**config.mk**
```make
export PLATFORM = asap7
export DESIGN_NAME = bounce_gen
export DESIGN_NICKNAME = d
export VERILOG_FILES = /design/src/rtl/bounce_gen.sv
export SDC_FILE = /design/constraint.sdc
export NUM_CORES = 1
export LEC_CHECK = 0
export BUFFER_PORTS_ARGS = -buffer_cell BUFx4_ASAP7_75t_R
export CAP_MARGIN = 20
export CELL_PAD_IN_SITES_DETAIL_PLACEMENT = 1
export CELL_PAD_IN_SITES_GLOBAL_PLACEMENT = 2
export CORE_MARGIN = 1
export CORE_UTILIZATION = 47
export CORNER = BC
export CTS_BUF_LIST = BUFx16f_ASAP7_75t_R
export DETAILED_ROUTE_END_ITERATION = 8
export PLACE_DENSITY = 0.83
export SLEW_MARGIN = 15
export SYNTH_ARGS = -nofsm -noshare
export SYNTH_HDL_FRONTEND = slang
export SYNTH_SLANG_ARGS = --single-unit
```
**constraint.sdc**
```tcl
# times in ps, capacitances in fF
create_clock -name clk -period 360 [get_ports clk]
set_input_delay 72 -clock clk [delete_from_list [all_inputs] [get_ports clk]]
set_output_delay 72 -clock clk [all_outputs]
set_load 3 [all_outputs]
```
**src/rtl/bounce_gen.sv**
```systemverilog
// bounce_gen: contact-bounce emulator. Turns a clean level request into a
// bouncing output that settles on the requested level after a fixed window.
// The window length, segment lengths and the pseudo-random pattern are all set
// by parameters, so a given configuration always produces the same waveform.
// Optional feature: define BOUNCE_GEN_GLITCH_COUNT_EN to add the 8-bit
// 'glitches' output, which counts the out toggles of the last/current bounce.
module bounce_gen #(
    parameter int          C_CLK_FRQ     = 100000000,  // clock frequency [Hz]
    parameter real         C_INTERVAL    = 0.010,      // bounce window [ms]
    parameter int          C_MIN_GLITCH  = 2,          // minimum segment [cycles]
    parameter int          C_GLITCH_BITS = 4,          // random extension width
    parameter logic [15:0] C_SEED        = 16'hACE1    // LFSR reset value
) (
    input  logic       clk,
    input  logic       rstb,     // asynchronous, active-high
    input  logic       in,
    output logic       out,
    output logic       busy,
    output logic       done
`ifdef BOUNCE_GEN_GLITCH_COUNT_EN
    ,
    output logic [7:0] glitches
`endif
);

    // Window length in cycles; the real-to-int cast rounds to nearest.
    localparam int N  = int'(real'(C_CLK_FRQ) * C_INTERVAL / 1000.0);
    localparam int WW = (N > 0) ? $clog2(N + 1) : 1;
    localparam int SW = $clog2(C_MIN_GLITCH + (1 << C_GLITCH_BITS));

    // Field of the LFSR that extends each segment beyond the minimum length.
    localparam logic [15:0] MASK      = 16'((1 << C_GLITCH_BITS) - 1);
    // Taps of x^16+x^14+x^13+x^11+1 for a right-shifting Galois register.
    localparam logic [15:0] TAPS      = 16'hB400;
    // An all-zero LFSR would lock up, so a zero seed is replaced by 1.
    localparam logic [15:0] LFSR_INIT = (C_SEED == 16'h0000) ? 16'h0001 : C_SEED;

    localparam logic [1:0] ST_IDLE   = 2'd0;
    localparam logic [1:0] ST_BOUNCE = 2'd1;
    localparam logic [1:0] ST_SETTLE = 2'd2;

    logic          inMeta;
    logic          inSync;
    logic [1:0]    state;
    logic          target;
    logic [WW-1:0] window;
    logic [SW-1:0] seg;
    logic [15:0]   lfsr;

    logic [SW-1:0] segLoad;
    logic          segHit;
    logic          winEnd;
    logic          retarget;

    assign segLoad  = SW'(C_MIN_GLITCH) + SW'(lfsr & MASK);
    assign segHit   = (seg == SW'(1));
    assign winEnd   = (window == WW'(1));
    assign retarget = (inSync != target);

    assign busy = (state == ST_BOUNCE);
    assign done = (state == ST_SETTLE);

    // Two-flop synchroniser for the asynchronous level request.
    always_ff @(posedge clk or posedge rstb) begin
        if (rstb) begin
            inMeta <= 1'b0;
            inSync <= 1'b0;
        end else begin
            // NOTE: non-blocking assignments make both flops sample the old
            // values, giving a real two-stage chain instead of a single wire.
            inMeta <= in;
            inSync <= inMeta;
        end
    end

    // Pattern generator: steps only while bouncing so each bounce is repeatable.
    always_ff @(posedge clk or posedge rstb) begin
        if (rstb) begin
            lfsr <= LFSR_INIT;
        end else if (state == ST_BOUNCE) begin
            lfsr <= {1'b0, lfsr[15:1]} ^ (lfsr[0] ? TAPS : 16'h0000);
        end
    end

    // Main sequencer: idle -> bounce window -> one settle cycle -> idle.
    always_ff @(posedge clk or posedge rstb) begin
        if (rstb) begin
            state  <= ST_IDLE;
            target <= 1'b0;
            out    <= 1'b0;
            window <= '0;
            seg    <= '0;
        end else begin
            case (state)
                ST_IDLE: begin
                    if (retarget) begin
                        target <= inSync;
                        if (N == 0) begin
                            // Zero-length window: follow the request directly.
                            out   <= inSync;
                            state <= ST_SETTLE;
                        end else begin
                            out    <= ~out;
                            window <= WW'(N);
                            seg    <= segLoad;
                            state  <= ST_BOUNCE;
                        end
                    end
                end
                ST_BOUNCE: begin
                    // A new request restarts the window but keeps bouncing.
                    if (retarget) begin
                        target <= inSync;
                        window <= WW'(N);
                    end else begin
                        window <= window - 1'b1;
                    end
                    // Window end forces the target and drops a coinciding toggle.
                    if (!retarget && winEnd) begin
                        out   <= target;
                        state <= ST_SETTLE;
                    end else if (segHit) begin
                        out <= ~out;
                        seg <= segLoad;
                    end else begin
                        seg <= seg - 1'b1;
                    end
                end
                ST_SETTLE: begin
                    state <= ST_IDLE;
                end
                default: begin
                    state <= ST_IDLE;
                end
            endcase
        end
    end

`ifdef BOUNCE_GEN_GLITCH_COUNT_EN
    logic       bounceToggle;
    logic [7:0] glitchCnt;

    // Flags an out edge produced by the bounce state in this cycle.
    always_comb begin
        // NOTE: default first, so no path through this block infers a latch.
        bounceToggle = 1'b0;
        if (state == ST_BOUNCE) begin
            if (!retarget && winEnd) begin
                bounceToggle = (out != target);
            end else begin
                bounceToggle = segHit;
            end
        end
    end

    // Toggle counter: starts at 1 for the entry toggle, saturates at 255.
    always_ff @(posedge clk or posedge rstb) begin
        if (rstb) begin
            glitchCnt <= 8'd0;
        end else if (state == ST_IDLE && retarget && N != 0) begin
            glitchCnt <= 8'd1;
        end else if (bounceToggle && glitchCnt != 8'hFF) begin
            glitchCnt <= glitchCnt + 8'd1;
        end
    end

    assign glitches = glitchCnt;
`endif

endmodule

```
-- Word-level counts from Yosys, hierarchy flattened
Cells that the tools add are included.
- add/subtract/negate cells: 3
- equal/unequal tests: 9
- mux-type cells: 15
- bitwise operators: 2
- reduce and logical (&&, ||, !) cells: 10
- operators by type and width (kind ; count):
    10-bit 2-to-1 mux ; 2
    10-bit one-hot mux with 2 select lines ; 1
    16-bit 2-to-1 mux ; 1
    15-bit by 16-bit XOR with 16-bit output ; 1
    5-bit 2-to-1 mux ; 3
    10-bit by 1-bit == test with 1-bit output (second input constant) ; 1
    5-bit one-hot mux with 2 select lines ; 1
    10-bit by 1-bit subtractor with 10-bit output (second input constant) ; 1
    2-bit AND reduction ; 3
    3-bit AND reduction ; 2
    2-bit by 4-bit adder with 5-bit output (first input constant) ; 1
    5-bit by 1-bit == test with 1-bit output (second input constant) ; 1
    5-bit by 1-bit subtractor with 5-bit output (second input constant) ; 1
    2-bit 2-to-1 mux ; 2
    2-bit != test (second input constant) ; 2
    2-bit one-hot mux with 2 select lines ; 1
    1-bit 2-to-1 mux ; 3
    3-bit by 1-bit != test with 1-bit output (second input constant) ; 1
    2-bit by 1-bit == test with 1-bit output (second input constant) ; 1
    2-bit == test (second input constant) ; 1
    2-bit zero test ; 1
    2-bit by 1-bit != test with 1-bit output (second input constant) ; 1
    1-bit one-hot mux with 2 select lines ; 1
    2-bit nonzero test ; 1
    other kinds (5) ; 5
- register bits after elaboration: 37
- input port bits: 3
- output and inout port bits: 3
- logic and storage cells: 47

-- Logic depth before layout (Yosys ltp)
Gate-level depths: netlist of run 1.
- word-level depth: 5
- gate-level depth with buffers: 7
- gate-level depth less buffers: 6

-- Worst setup path after synthesis of run 1
No wires, ideal clock.
- kind: reg2out
- start: register state[0]
- end: output busy
- arrival time: 118.7 ps
- required time: 288.0 ps
- path slack: 169.3 ps
- stages on the path, launching flop included: 5
- buffers on the path: 1
- path through: DFFASRHQNx1 INVx1 NAND2x2 INVx3 BUFx4f
- longest elaborated chain between the ends: 1
- ends and longest elaborated chain (item ; RTL line ; text):
    from (decl) ; 44 ; logic [1:0] state;
    from (signal assigned) ; 88 ; state <= ST_IDLE;
    from (signal assigned) ; 101 ; state <= ST_SETTLE;
    from (signal assigned) ; 106 ; state <= ST_BOUNCE;
    2-bit by 1-bit == test with 1-bit output ; 60 ; assign busy = (state == ST_BOUNCE);
    to (decl) ; 18 ; output logic busy,
No other way between the ends.

-- Worst setup path in the final report of run 1
Ends and elaborated chain as after synthesis.

==> results of run 1 <==
==> kinds of logic (layout without fill, tap and decap cells) <==
kind of cell,count (synthesis),after routing,synth area share
compound gates,52,52,0.2076
xor+xnor,9,9,0.05074
buf+inv,25,33,0.05228
flops,37,37,0.4931
other cells,1,37,0.001538
simple gates,57,57,0.1948
==> cell usage in the layout, fill, tap and decap left out <==
cell	n
DFFASRHQNx1	37
TIEHIx1	37
AND3x1	18
INVx1	17
AOI21x1	15
AO21x1	12
OA21x2	10
NAND2x1	8
AND4x1	6
AND2x2	6
OAI21x1	6
XNOR2x2	5
OR3x1	5
BUFx16f	5
BUFx4	5
AND5x1	4
NOR2x1	4
XOR2x2	4
AND4x2	3
BUFx3	3
AO32x1	2
NAND2x2	1
INVx3	1
INVx2	1
AND5x2	1
AO31x2	1
AO21x2	1
INVx5	1
OR2x2	1
AO221x1	1
AOI22x1	1
AO32x2	1
AOI211x1	1
OA31x2	1
==> registers in the layout (all words and copies together) (netlist names) <==
| signal | count |
|---|---|
| lfsr | 16 |
| window | 10 |
| seg | 5 |
| state | 2 |
| inMeta | 1 |
| inSync | 1 |
| out | 1 |
| target | 1 |
==> per-stage QoR <==
stage	util	instance area, um^2	hold slack [ps]
after global routing	0.5742	33.52	33.10
after floorplan	-	30.02	30.83
after CTS	0.5742	33.52	32.44
after global placement	0.5445	31.78	31.19
final	0.5742	33.52	32.26
after detailed placement	0.5445	31.78	32.16
==> where the power goes <==
part	switching (W)	internal [W]
combinational	0.0000896	0.000131
sequential	0.0000646	0.000233
clock	0.0000630	0.000128
total	0.000217	0.000492
==> final cells by class <==
type | instances | area (um^2)
sequential | 37 | 14.03
fill | 398 | 24.86
timing repair buffer | 8 | 0.7727
multi-input combinational | 118 | 12.89
tie | 37 | 1.618
inverter | 17 | 0.8456
clock buffer | 5 | 1.604
tap | 56 | 1.633
clock inverter | 3 | 0.1312
==> critical path, stage by stage, from the launching register on <==
cell	delay, ps
DFFASRHQNx1	51
INVx1	38
NAND2x2	23
INVx3	19
BUFx4	27
==> worst paths after layout <==
check / end / slack [ps] / depth (start not counted)
max in group asynchronous: lfsr[1] / 196 / 3
min in group asynchronous: inSync / 89 / 2
worst max register to register: seg[0] / 126 / 6
worst min-delay path: inSync / 32 / 1
worst min register to register: inSync / 32 / 1
worst max-delay path: busy / 97 / 4
==> per-layer routing <==
layer	vias up	part of all wire
M7	-	0
M6	0	0
M5	0	0.016
M4	11	0.083
M3	87	0.52
M2	1050	0.38
M1	685	-
==> results.md, run 1 <==
* H-tree levels at 2
* First-pass GRT wire length at 849 um
* Layout area overhead at 17.84%
* Leak Pwr at ~17 nW
* Worst R2R Start: state[0]
* Startpoint types: flop
* Root Driver: BUFx16f
* Syn Inst Count at 181
* Ys flop type: DFFASRHQNx1
* Grt M4 use at 0.02011
* GR Layer Usage M2 at 0.1550
* Detail Placement HPWL at ~370 um
* CP Max Fanout at 17
* Fin cells at 281
* Post-synthesis cell area at 28.45 um^2
* Tightest Hold Check Type: reg2reg
* DRT iter0 DRCs at 50
* I/O pin cnt at 6
* Avg WL per Cell at 1.808 um
* Share of the synthesized area in the top cell type at 0.4931
* Core Rows at 28
* Setup Fix Bufs, Post-CTS at 0
* CTS Buf Count at 5
* Worst slew margin at 0.4657
* DRC at 0
* Cell variety after synth at 34
* Worst slew pin tran at 171.0 ps
* M4 WL post-DR at between 40 and 50 um
* GRT Residual Overflow at 0
* Layout net count at 227
* Vias at ~1.8k
* Setup WS pre-CTS at 128.7 ps
* CTS Buffer Depth at 2
* WL M3 at roughly 260 um
* RSZ-0062 raised after global routing: no
* Post-CTS sizing at 0
* Final min period at 263.2 ps
* IO buf count at 5
* # clock sinks at 37
* Drt first pass iters at 3
* Largest net degree at the start of global routing at 26
* Final setup margin at around 97 ps
* Starting Density at 0.4873
* Hold_buf cts at 0
* Final TNS setup at 0 ps
* Die height at between 9 and 10 um
* Register area share after synthesis at 0.4931
* Critical path class: reg2out
* #FFs+latches synth at 37
* FMAX at 3799 MHz
* Synthesis Warnings at 1
* Clock Latency Late Sink at 32 ps
* Final setup fails at 0
* CTS tree: done
* Final setup skew at 2.244 ps
* Worst VDD drop at 4.243 mV
* CP arrival at 191 ps
* Ys async rst share at 1.000
* Synth area leader: DFFASRHQNx1
* Crit path required time at 288 ps
* Placed insts at about 270
* Setup crit end kind: output pin
* Core Area at roughly 58 um^2
* M3 usage in global routing at 0.1426
* Outcome: completed
* Syn Area/Cell at 0.1572 um^2
* Ant diodes at 0
* All-Layer GR Usage at 0.06929
* Final slew viol count at 0
* Die ar. at 95.63 um^2
* Power Total at 0.0007092 W
* Post-route clock period utilization at 0.7311
* Grt peak-use layer: M2
* Ranking of synthesized cells by area: DFFASRHQNx1, AOI21x1, AND3x1
* Clock-pin slew on the worst setup and hold paths at 8 ps
* Wl on M2 at 193 um
* Die W at 9.779 um
* Vias in the first global route at 1772
* Most numerous cell in the Yosys netlist: DFFASRHQNx1
* Critical path startpoint: state[0]
* Hold Startpoint: inMeta
* Post-DRT Antenna Nets at 0
* Routed wire length at 508 um
* GPL Wtd Cong at 0.6200
* Share of layout cells above drive strength 1 at 0.2267
* Cell Pwr Density at 21160 nW/um^2
* Number of max-cap violations at 0
* Via density at 6.523
* Most frequent cells after synthesis: DFFASRHQNx1, AND3x1, AOI21x1
* Final hold vios at 0
Note: power is estimated with default switching activity, not from simulation.
==> run 2, diff against run 1 <==
Settings changed: CORE_UTILIZATION 47 to 40, PLACE_DENSITY 0.83 to 0.76.
Clock period 360 ps to 220 ps, I/O delays scaled along.
==> run 2 against run 1 <==
Die area rose by 14%. Critical path depth did not move. Sequential share of layout area fell by 0.54 points. Sequential power rose by 63%. Non-clock buffer count rose by 4. Register-to-register slack got worse by 99 ps. Combinational power rose by 64%. Final cell count rose by 2.5%. Routed wire length fell by 0.59%. Power rose by 63%. Via count rose by 1.3%. Hold slack got worse by 15 ps. Critical endpoint unchanged.
==> results.md, run 2 (synthesis results as in run 1) <==
* Outcome: completed
* Final design utilization at 0.5009
* R2R cell count at 6
* Hold Startpoint: in
* Post-DRT Antenna Nets at 0
* Final TNS setup at 0 ps
* IO buf count at 5
* Post-route clock period utilization at 0.9687
* Detail Placement HPWL at 366.4 um
* Crit path max-delay cell type: DFFASRHQNx1
* Starting Density at 0.4196
* Layout net count at 231
* CTS tree: done
* Final setup fails at 0
* Hold_buf cts at 0
* DRT iter0 DRCs at 14
* I/O pin cnt at 6
* Ant diodes at 0
* FMAX at 4692 MHz
* Worst slew pin tran at 119.2 ps
* Critical path class: reg2out
* Largest net degree at the start of global routing at 21
* Root Driver: BUFx16f
* Post-CTS sizing at 0
* Die W at ~10 um
* Switching Fraction at 0.3044
* Startpoint types: flop
* Net Sw Power at 0.0003526 W
* Core Rows at 30
* Setup Fix Bufs, Post-CTS at 0
* # clock sinks at 37
* RSZ-0062 raised after global routing: no
* Hold Path Sink: inMeta
* Vias at 1856
* Top Registers: lfsr x16, window x10, seg x5
* Worst R2R Start: state[0]
* Most frequent cells in the layout: DFFASRHQNx1, TIEHIx1, AND3x1, INVx1, AOI21x1
* Vias in the first global route at about 1.7k
* Combinational share of power at 0.313
* Fin cells at approximately 290
* Via density at 6.444
* Setup crit end kind: output pin
* Number of flip-flops under the largest register name at 16
* Part of the power in registers at 0.417
* Leak Pwr at 17.55 nW
* Worst path max stage delay at about 51 ps
* Final hold vios at 0
* Cell Pwr Density at between 30000 and 40000 nW/um^2
* GRT Residual Overflow at 0
* Core Area at 67.80 um^2
* Tightest Hold Check Type: in2reg
* R2r endpoint: out
* Placed insts at 281
* Worst path cell trace: INVx1 -> NAND2x2 -> INVx3 -> BUFx4
* Clock Latency Late Sink at 32 ps
* Die height at 10.43 um
* CTS Buf Count at 5
* Final setup skew at 2.050 ps
* H-tree levels at 2
* Clock Power Share at 0.270
* Final min period at 213.1 ps
* Final slew viol count at 0
* DRC at 0
* Clock-pin slew on the worst setup and hold paths at 8 ps
* All-Layer GR Usage at 0.06127
* CP arrival at approximately 170 ps
* WHS Path Cells at 1
* Most flops, register: lfsr
* Min Hold Slack at 16.77 ps
* Fillers at roughly 440
* Reg2Reg Setup Slack at 27 ps
* Avg WL per Cell at 1.753 um
* Drt first pass iters at 2
* CTS Buffer Depth at 2
* Crit path required time at around 180 ps
* Share of layout cells above drive strength 1 at 0.2456
* Layout area overhead at 19.37%
* Internal power at 0.0008056 W
* Routed wire length at 505 um
* Worst VDD drop at roughly 6.3 mV
* Worst slew margin at 0.6274
* GPL Wtd Cong at between 0.5 and 0.6
* Die ar. at around 110 um^2
* CP Max Fanout at 17
* Number of max-cap violations at 0
* First-pass GRT wire length at ~860 um
-- run 2: cell types whose count changed in the layout (fill, tap and decap cells not counted) --
cell   delta
INVx1     -2
BUFx3     +4
INVx2     +1
-- run 2: stage by stage --
stage           power, W  cell area (um^2)  worst slack (ps)
3_3_place_gp   0.0008435             32.25             33.74
6_report        0.001158             33.96             6.880
2_1_floorplan  0.0008077             30.02             40.97
3_5_place_dp   0.0008477             32.25             30.89
4_1_cts         0.001164             33.96             8.956
5_1_grt         0.001195             33.96             4.201
-- run 2: power by group through the flow --
| stage | Combinational (W) | Clock (W) | Sequential [W] |
|---|---|---|---|
| global route | 0.000380 | 0.000324 | 0.000492 |
| floorplan | 0.000342 | 0 | 0.000466 |
| global placement | 0.000358 | 0 | 0.000485 |
| finish | 0.000362 | 0.000313 | 0.000483 |
| CTS | 0.000362 | 0.000318 | 0.000484 |
| detailed placement | 0.000360 | 0 | 0.000488 |
-- run 2: how the worst max path moves through the flow --
stage | endpoint | from | depth (start not counted)
after CTS | busy | state[0] | 4
after global placement | out | state[0] | 6
after global routing | busy | state[0] | 4
after floorplan | seg[3] | window[4] | 6
after detailed placement | out | state[0] | 6
final | busy | state[0] | 4
-- run 2: per-layer routing --
layer | vias to the layer above | GRT usage | wire (um)
M1 | 692 | - | -
M2 | 1060 | 0.1440 | 210
M3 | 94 | 0.1244 | 253
M4 | 10 | 0.01663 | 35
M5 | 0 | 0.01268 | 5
M6 | 0 | 0 | 0
M7 | - | 0 | 0
-- run 2: critical path: cells and delay by family (launching register included) --
kind | cells | cell delay (ps)
buffers and inverters | 3 | 63
flip-flops | 1 | 51
AND/OR/NAND/NOR | 1 | 20
-- run 2: cell type report --
class | instances | area (um^2) | share of cell area
flip-flops and latches | 37 | 14.03 | 0.4131
multi-input cells | 118 | 12.89 | 0.3796
well taps | 60 | 1.750 | 0.05152
tie cells | 37 | 1.618 | 0.04766
clock buffers | 5 | 1.604 | 0.04723
repair buffers | 12 | 1.123 | 0.03306
inverters | 17 | 0.8456 | 0.02490
clock inverters | 2 | 0.1021 | 0.003006
==> run 3, diff against run 2 <==
Settings changed: ABC_CLOCK_PERIOD_IN_PS set to 220, CORE_UTILIZATION 40 to 41, CTS_BUF_LIST BUFx16f_ASAP7_75t_R to BUFx8_ASAP7_75t_R, PLACE_DENSITY 0.76 to 0.77.
==> run 3 against run 2 <==
Routed wire length grew 3.2%. Non-clock buffer count unchanged. Highest routed layer unchanged. Largest power group unchanged. Global-route usage rose by 0.23 points. Clock power decreased by 31%. Combinational power grew 3%. Hold slack worse by 5.8 ps. Critical path type unchanged. Utilization down 0.064 points. Maximum frequency rose by 1.2%.
==> results.md, run 3 (synthesis results as in run 1) <==
* Outcome: completed
* Worst slew margin at 0.5995
* Clock Latency Late Sink at 36 ps
* CP Max Fanout at 17
* M3 usage in global routing at 0.1297
* Post-DRT Antenna Nets at 0
* Cell Pwr Density at 31870 nW/um^2
* Grt M4 use at 0.01946
* Detail Placement HPWL at 380.7 um
* GRT Residual Overflow at 0
* Setup WS pre-CTS at around 17 ps
* IO buf count at 5
* Tightest Hold Check Type: in2reg
* Startpoint types: flop
* Routed wire length at 521 um
* I/O pin cnt at 6
* Layout area overhead at 17.68%
* DRC at 0
* Top Registers: lfsr x16, window x10, seg x5
* Avg WL per Cell at 1.803 um
* Grt peak-use layer: M2
* Most flops, register: lfsr
* Final setup fails at 0
* Largest net degree at the start of global routing at 25
* M4 WL post-DR at between 30 and 40 um
* Post-route clock period utilization at 0.9571
* Ant diodes at 0
* Worst VDD drop at 4.977 mV
* Setup Fix Bufs, Post-CTS at 0
* DRT iter0 DRCs at 24
* Die W at 10.33 um
* Drt first pass iters at 4
* Vias at 1842
* Hold_buf cts at 0
* CTS Buf Count at 5
* Final slew viol count at 0
* CTS Buffer Depth at 2
* Final TNS setup at 0 ps
* Worst slew pin tran at about 130 ps
* All-Layer GR Usage at 0.06352
* Crit path required time at 176 ps
* Number of flip-flops under the largest register name at 16
* WL M3 at 275 um
* Final min period at 210.6 ps
* Layout net count at 231
* GPL Wtd Cong at 0.5960
* RSZ-0062 raised after global routing: no
* Min Hold Slack at 11.00 ps
* Clock-pin slew on the worst setup and hold paths at 12 ps
* Critical path class: reg2out
* Leak Pwr at ~17 nW
* Final setup skew at 2.168 ps
* CTS tree: done
* First-pass GRT wire length at 867 um
* # clock sinks at 37
* Number of max-cap violations at 0
* H-tree levels at 2
* CP arrival at between 150 and 200 ps
* FMAX at 4749 MHz
* Die height at roughly 10 um
* Share of layout cells above drive strength 1 at 0.2489
* Core Rows at 30
* Core Area at 66.92 um^2
* Via density at 6.374
* Final setup margin at 9.448 ps
* Post-CTS sizing at 0
* Final hold vios at 0
* GR Layer Usage M2 at 0.1436
* Vias in the first global route at 1759
* Starting Density at 0.4251
* Wl on M2 at 205 um
* Root Driver: BUFx8
* Setup crit end kind: output pin
* Most frequent cells in the layout: DFFASRHQNx1, TIEHIx1, AND3x1, INVx1, AOI21x1
* Die ar. at roughly 110 um^2
[run 3: cell types whose count changed in the layout (fill, tap and decap cells not counted)]
cell / delta
BUFx8: +6
BUFx16f: -5
BUFx3: -1
BUFx6f: +1
INVx2: -1
INVx3: +1
[run 3: cell type report]
cell class,instances,area [um^2]
Tie cell,37,1.618
Fill cell,418,33.45
Multi-Input combinational cell,118,12.89
Tap cell,60,1.750
Clock inverter,2,0.1166
Clock buffer,6,1.050
Timing Repair Buffer,12,1.181
Sequential cell,37,14.03
Inverter,17,0.8456
[run 3: layer usage]
layer,share of wire,up-vias
M7,0,-
M6,0,0
M5,0.013,0
M4,0.063,8
M3,0.53,71
M2,0.39,1070
M1,-,693
[run 3: stage by stage]
| stage | instance area (um^2) | cells | utilization | power, W |
|---|---|---|---|---|
| floorplan | 30.02 | 217 | - | 0.0008077 |
| global placement | 32.31 | 281 | 0.4828 | 0.0008465 |
| detailed placement | 32.31 | 281 | 0.4828 | 0.0008572 |
| CTS | 33.48 | 289 | 0.5002 | 0.001072 |
| global route | 33.48 | 289 | 0.5002 | 0.001102 |
| finish | 33.48 | 289 | 0.5002 | 0.001067 |
[run 3: power by group]
part	total (W)	switching [W]	internal, W	leakage (nW)
Clock	0.000215	0.0000884	0.000126	0.978
Sequential	0.000480	0.000102	0.000379	4.43
Combinational	0.000372	0.000153	0.000219	11.5
[run 3: critical path, cell delays in order, from the launching register on]
cell,delay [ps]
DFFASRHQNx1,51
INVx1,18
NAND2x2,15
INVx3,17
BUFx4,27
[run 3: worst paths after layout]
path / cells after the start / from / slack [ps] / to
worst min-delay path: 1 / in / 11 / inMeta
worst max register to register: 6 / state[0] / 10 / seg[0]
max in group asynchronous: 3 / rstb / 116 / seg[3]
worst min register to register: 1 / inMeta / 32 / inSync
min in group asynchronous: 2 / rstb / 41 / inMeta
worst max-delay path: 4 / state[0] / 9 / busy
